===== config.mk =====
export PLATFORM = ihp-sg13g2
export DESIGN_NAME = ternary_sign_mag_decoder
export DESIGN_NICKNAME = d
export VERILOG_FILES = /design/src/rtl/ternary_sign_mag_decoder.sv
export SDC_FILE = /design/constraint.sdc
export NUM_CORES = 1
export LEC_CHECK = 0
export BUFFER_PORTS_ARGS = -buffer_cell sg13g2_buf_2
export CAP_MARGIN = 0
export CORE_AREA = 20 20 94 97
export DETAILED_ROUTE_END_ITERATION = 8
export DIE_AREA = 0 0 114 117
export SLEW_MARGIN = 20
export SYNTH_ARGS = -nofsm -noshare
export SYNTH_HDL_FRONTEND = slang
export SYNTH_SLANG_ARGS = --single-unit

===== constraint.sdc =====
create_clock -name clk -period 1.59 [get_ports clk]
set_clock_uncertainty 0.05 [all_clocks]
set_input_delay 0.0795 -clock clk [delete_from_list [all_inputs] [get_ports clk]]
set_output_delay 0.0795 -clock clk [all_outputs]
set_load 0.03 [all_outputs]

===== src/rtl/ternary_sign_mag_decoder.sv =====
// ---------------------------------------------------------------------------
// ternary_sign_mag_decoder
//
// Converts a 3-digit radix-3 complement word into sign + unsigned ternary
// magnitude. Each digit is packed in 2 bits (0..2, 2'b11 is illegal). The
// conversion runs digit-serially, least significant digit first, over three
// cycles. A single word is in flight at a time.
//
// Ports
//   clk           rising-edge clock for all state
//   resetN        asynchronous active-low reset
//   inValid       producer presents a word on inWord
//   inWord[5:0]   radix-3 complement word, [5:4] = sign digit, [1:0] = LSD
//   inReady       block can accept a word (high only while idle)
//   outValid      result fields are valid
//   outReady      consumer accepts the result
//   sign          1 = negative
//   mag[5:0]      unsigned ternary magnitude, same digit packing as inWord
//   overflow      sign digit was 1 (out-of-range encoding)
//   invalidDigit  some digit of the captured word was 2'b11
// ---------------------------------------------------------------------------
module ternary_sign_mag_decoder (
  input  logic       clk,
  input  logic       resetN,
  input  logic       inValid,
  input  logic [5:0] inWord,
  output logic       inReady,
  output logic       outValid,
  input  logic       outReady,
  output logic       sign,
  output logic [5:0] mag,
  output logic       overflow,
  output logic       invalidDigit
);

  typedef enum logic [2:0] {
    ST_IDLE = 3'd0,
    ST_D0   = 3'd1,
    ST_D1   = 3'd2,
    ST_D2   = 3'd3,
    ST_DONE = 3'd4
  } state_t;

  // One step of the serial "27 - N" subtraction.
  // Returns {carry_out, result_digit}. An illegal digit yields zero; the
  // result is masked later anyway.
  function automatic logic [2:0] neg_digit(input logic [1:0] d, input logic cin);
    logic [2:0] t;
    logic [2:0] r;
    t = 3'd0;
    r = 3'b000;
    if (d == 2'b11) begin
      r = 3'b000;
    end else begin
      t = (3'd2 - {1'b0, d}) + {2'b00, cin};
      if (t >= 3'd3) begin
        t = t - 3'd3;
        r = {1'b1, t[1:0]};
      end else begin
        r = {1'b0, t[1:0]};
      end
    end
    return r;
  endfunction

  // State and working registers
  state_t     state_q, state_d;
  logic [5:0] word_q, word_d;
  logic [5:0] acc_q, acc_d;
  logic       carry_q, carry_d;
  logic       inv_q, inv_d;

  // Registered outputs
  logic       in_ready_q, in_ready_d;
  logic       out_valid_q, out_valid_d;
  logic       sign_q, sign_d;
  logic [5:0] mag_q, mag_d;
  logic       overflow_q, overflow_d;
  logic       invalid_q, invalid_d;

  // Digit datapath signals
  logic [1:0] cur_digit_s;
  logic       cin_s;
  logic       neg_s;
  logic       ovf_s;
  logic [2:0] neg_res_s;
  logic [1:0] dig_out_s;
  logic       carry_next_s;
  logic       digit_bad_s;
  logic       inv_final_s;

  // Select the digit handled in the current serial step and convert it
  always_comb begin
    cur_digit_s = 2'b00;
    case (state_q)
      ST_D0:   cur_digit_s = word_q[1:0];
      ST_D1:   cur_digit_s = word_q[3:2];
      ST_D2:   cur_digit_s = word_q[5:4];
      default: cur_digit_s = 2'b00;
    endcase

    // The "+1" of the complement enters as the carry into digit 0.
    if (state_q == ST_D0) begin
      cin_s = 1'b1;
    end else begin
      cin_s = carry_q;
    end

    neg_s     = (word_q[5:4] == 2'd2);
    ovf_s     = (word_q[5:4] == 2'd1);
    neg_res_s = neg_digit(cur_digit_s, cin_s);

    if (neg_s) begin
      dig_out_s    = neg_res_s[1:0];
      carry_next_s = neg_res_s[2];
    end else begin
      dig_out_s    = cur_digit_s;
      carry_next_s = 1'b0;
    end

    digit_bad_s = (cur_digit_s == 2'b11);
    inv_final_s = inv_q | digit_bad_s;
  end

  // Next-state and next-output logic for the serial decoder
  always_comb begin
    state_d     = state_q;
    word_d      = word_q;
    acc_d       = acc_q;
    carry_d     = carry_q;
    inv_d       = inv_q;
    in_ready_d  = in_ready_q;
    out_valid_d = out_valid_q;
    sign_d      = sign_q;
    mag_d       = mag_q;
    overflow_d  = overflow_q;
    invalid_d   = invalid_q;

    case (state_q)
      ST_IDLE: begin
        if (inValid && in_ready_q) begin
          word_d     = inWord;
          acc_d      = 6'b000000;
          carry_d    = 1'b0;
          inv_d      = 1'b0;
          in_ready_d = 1'b0;
          state_d    = ST_D0;
        end else begin
          state_d = ST_IDLE;
        end
      end
      ST_D0: begin
        acc_d[1:0] = dig_out_s;
        carry_d    = carry_next_s;
        inv_d      = inv_final_s;
        state_d    = ST_D1;
      end
      ST_D1: begin
        acc_d[3:2] = dig_out_s;
        carry_d    = carry_next_s;
        inv_d      = inv_final_s;
        state_d    = ST_D1 == ST_D1 ? ST_D2 : ST_D2;
      end
      ST_D2: begin
        acc_d[5:4] = dig_out_s;
        carry_d    = carry_next_s;
        inv_d      = inv_final_s;
        // Result fields only change here, so they hold across the
        // handshake and until the next word finishes.
        invalid_d  = inv_final_s;
        overflow_d = ovf_s;
        sign_d     = neg_s & ~inv_final_s;
        if (inv_final_s || ovf_s) begin
          mag_d = 6'b000000;
        end else begin
          mag_d = {dig_out_s, acc_q[3:0]};
        end
        out_valid_d = 1'b1;
        state_d     = ST_DONE;
      end
      ST_DONE: begin
        if (outReady) begin
          out_valid_d = 1'b0;
          in_ready_d  = 1'b1;
          state_d     = ST_IDLE;
        end else begin
          state_d = ST_DONE;
        end
      end
      default: begin
        out_valid_d = 1'b0;
        in_ready_d  = 1'b1;
        state_d     = ST_IDLE;
      end
    endcase
  end

  // State, working and output registers with asynchronous reset
  always_ff @(posedge clk or negedge resetN) begin
    if (!resetN) begin
      state_q     <= ST_IDLE;
      word_q      <= 6'b000000;
      acc_q       <= 6'b000000;
      carry_q     <= 1'b0;
      inv_q       <= 1'b0;
      in_ready_q  <= 1'b1;
      out_valid_q <= 1'b0;
      sign_q      <= 1'b0;
      mag_q       <= 6'b000000;
      overflow_q  <= 1'b0;
      invalid_q   <= 1'b0;
    end else begin
      state_q     <= state_d;
      word_q      <= word_d;
      acc_q       <= acc_d;
      carry_q     <= carry_d;
      inv_q       <= inv_d;
      in_ready_q  <= in_ready_d;
      out_valid_q <= out_valid_d;
      sign_q      <= sign_d;
      mag_q       <= mag_d;
      overflow_q  <= overflow_d;
      invalid_q   <= invalid_d;
    end
  end

  assign inReady      = in_ready_q;
  assign outValid     = out_valid_q;
  assign sign         = sign_q;
  assign mag          = mag_q;
  assign overflow     = overflow_q;
  assign invalidDigit = invalid_q;

endmodule


==> reports/results.tsv <==
stage	metric	value	unit
run_status	status	finished, final reports clean	
clock_tree	cts_tree	built	
floorplanning	dieArea	13300	µm²
global_route	grt_pass1_vias	982	
clock_tree	htree_levels	2	
timing	max-slew-margin-rel	0.859	
worst_setup_path	r2r_end	mag[1]$_DFFE_PN0P_	
power_and_ir_drop	p_leak	182	nW
timing	tightest_slew	354	ps
floorplanning	rows	19	
floorplanning	die_width	114	µm
placement	port_buffers	20	
clock_tree	ctsResizeCount	0	
timing	rsz0062_at_grt	no	
worst_setup_path	crit_start	state_q[0]$_DFF_PN0_	
floorplanning	taps	0	
worst_setup_path	path_class	flip-flop to flip-flop	
finish	fill_cells	322	
drt	wl	3.74	mm
worst_setup_path	critPathRequiredTime	1590	ps
logic_synthesis	synth_top_cell_area_share	0.552	
logic_synthesis	synth_warnings	1	
drt	drt_iter0_markers	67	
floorplanning	die_h	117	µm
clock_tree	post-cts-setup-buffer-count	0	
logic_synthesis	syn-num-nets	139	
min_path	min_path_type	input pin to flip-flop	
logic_synthesis	yosys_register_bits	26	
finish	drive_gt1_frac	0.176	
logic_synthesis	ys_seq_area_frac	0.552	
timing	finalSetupViolations	0	
finish	postLayoutCoreUtil	0.481	
timing	report.final.slew_viol_count	0	
drt	vias_per_cell	6.09	
clock_tree	root_buffer	buf_4	
drt	ant_nets	0	
global_route	grt.overflow.total	0	
floorplanning	start_util	0.438	
timing	fin_crit_sh	0.828	
drt	drc_errors	0	
global_route	grt_max_degree	9	
timing	fmax	759	MHz
worst_setup_path	startpoint_type	flip-flop	
timing	hold_violations	0	
clock_tree	cts_sinks	26	
clock_tree	cts_buffer_depth	2	
power_and_ir_drop	peakVddDrop	10800	µV
logic_synthesis	syn_inst	129	
clock_tree	clk_pin_slew	50	ps
clock_tree	holdBufCountCts	0	
clock_tree	cts_buffers	5	
worst_setup_path	r2r_slack	270	ps
logic_synthesis	synth.avg_cell_area	17.9	µm²
placement	gp_congestion	0.488	
worst_setup_path	r2r-start	state_q[0]$_DFF_PN0_	
placement	dp_hpwl	3.06	mm
timing	tns	0	ps
drt	first_pass_iters	4	
worst_setup_path	arrival	1320	ps
global_route	grt_pass1_wl	6.11	mm
logic_synthesis	synth_top_area_cell	dfrbpq_1	
worst_setup_path	worst_r2r_path_depth	5	
logic_synthesis	syn_area	2310	µm²
worst_setup_path	worstSetupEndpointType	flip-flop	
worst_setup_path	critPathCapture	mag[1]$_DFFE_PN0P_	
timing	min_period	1320	ps
drt	vias	969	
logic_synthesis	synthTopCellsByArea	dfrbpq_1 55%, o21ai_1 6.3%, nand2_1 5.7%, mux2_1 5.5%, nand2b_1 3.1%	
clock_tree	clock_latency	190	ps
finish	area_growth	9.98	%
floorplanning	core_area	5270	µm²
drt	wl_per_cell	23.5	µm
finish	nets	169	
flow_run	max_cap_viol_count	0	
power_and_ir_drop	power_density	956	nW/µm²
timing	drv_fanout	0	
logic_synthesis	yosysUniqueCellTypes	21	
global_route	antenna_found_initial	0	
floorplanning	num_io_pins	21	
global_route	grt_use_total	0.0418	
finish	antenna_cells	0	
worst_setup_path	crit_fanout	5	
## cells in the mapped netlist
library cell / number
mux2_1: 7
nor2b_1: 6
buf_16: 1
nand2b_1: 8
a21oi_1: 6
inv_1: 9
buf_1: 1
nor2_1: 5
and2_1: 5
mux2_2: 3
nand2_1: 18
buf_8: 1
a21o_1: 3
and3_1: 3
a22oi_1: 3
buf_2: 1
nand4_1: 1
dfrbpq_1: 26
o21ai_1: 16
nor3_1: 1
nand3_1: 5
## where the power goes
part	total [mW]	switching, mW	internal (mW)
registers	1.35	0.111	1.24
logic	0.820	0.463	0.357
clock network	0.252	0.131	0.120
total	2.43	0.705	1.72
## per-layer routing
metal | global-route usage | up-vias | wire length (µm)
Metal1 | - | 518 | -
Metal2 | 0.109 | 407 | 1980
Metal3 | 0.0633 | 42 | 1570
Metal4 | 0 | 2 | 184
Metal5 | 0 | - | 12
## cells in the final DEF (no fill, tap or decap)
cell | Yosys | final
and2_1 | 5 | 5
a21o_1 | 3 | 3
nand2b_1 | 8 | 8
a21oi_1 | 6 | 6
nor3_1 | 1 | 1
a22oi_1 | 3 | 3
nand3_1 | 5 | 5
buf_1 | 1 | 7
mux2_1 | 7 | 7
dfrbpq_1 | 26 | 26
inv_1 | 9 | 11
nand2_1 | 18 | 18
nand4_1 | 1 | 1
buf_4 | 0 | 5
mux2_2 | 3 | 3
o21ai_1 | 16 | 16
nor2_1 | 5 | 5
nor2b_1 | 6 | 6
buf_2 | 1 | 20
and3_1 | 3 | 3
## registers in the layout (all words and copies together), names as in the netlist
signal        count
inv_q             1
inReady           1
outValid          1
carry_q           1
overflow          1
word_q            6
invalidDigit      1
acc_q             4
state_q           3
sign              1
mag               6
## stage by stage
step	instance area [µm²]	instances	total power, mW	setup WS, ps	hold slack [ps]
2_1_floorplan	2310	129	2.01	407	127
6_report	2540	159	2.43	273	22.9
4_1_cts	2540	159	2.44	264	17.8
3_3_place_gp	2450	152	2.17	314	213
5_1_grt	2540	159	2.57	138	12.7
3_5_place_dp	2450	152	2.19	280	215
## final cells by class
type / instances / area [µm²] / area share
sequential: 26 / 1270 / 0.502
multi-input combinational: 90 / 900 / 0.355
timing repair buffer: 27 / 232 / 0.0915
clock buffer: 5 / 72.6 / 0.0286
inverter: 9 / 49.0 / 0.0193
clock inverter: 2 / 10.9 / 0.00429
## cell families after synthesis
family,Yosys count,share of synthesized area
DFF,26,0.552
muxes,10,0.0810
AOI/OAI and AO/OA,28,0.117
and+or+nand+nor,52,0.192
buffers and inverters,13,0.0582
## worst min-delay path by stage
stage               slack, ps                    end               start  cells past startpoint
finish                     20  word_q[3]$_DFFE_PN0P_           inWord[3]                      2
global route               10  word_q[0]$_DFFE_PN0P_           inWord[0]                      2
CTS                        20  word_q[2]$_DFFE_PN0P_              resetN                      1
detailed placement        220     mag[5]$_DFFE_PN0P_  mag[5]$_DFFE_PN0P_                      1
global placement          210     mag[5]$_DFFE_PN0P_  mag[5]$_DFFE_PN0P_                      1
floorplan                 130   acc_q[0]$_DFFE_PN0P_              resetN                      0
## worst max-delay path, stage by stage (launching register included)
cell and delay [ps]:
dfrbpq_1 230, mux2_2 200, mux2_2 160, nand3_1 90, nand4_1 290, o21ai_1 160
Power figures use the tool's default switching activity.
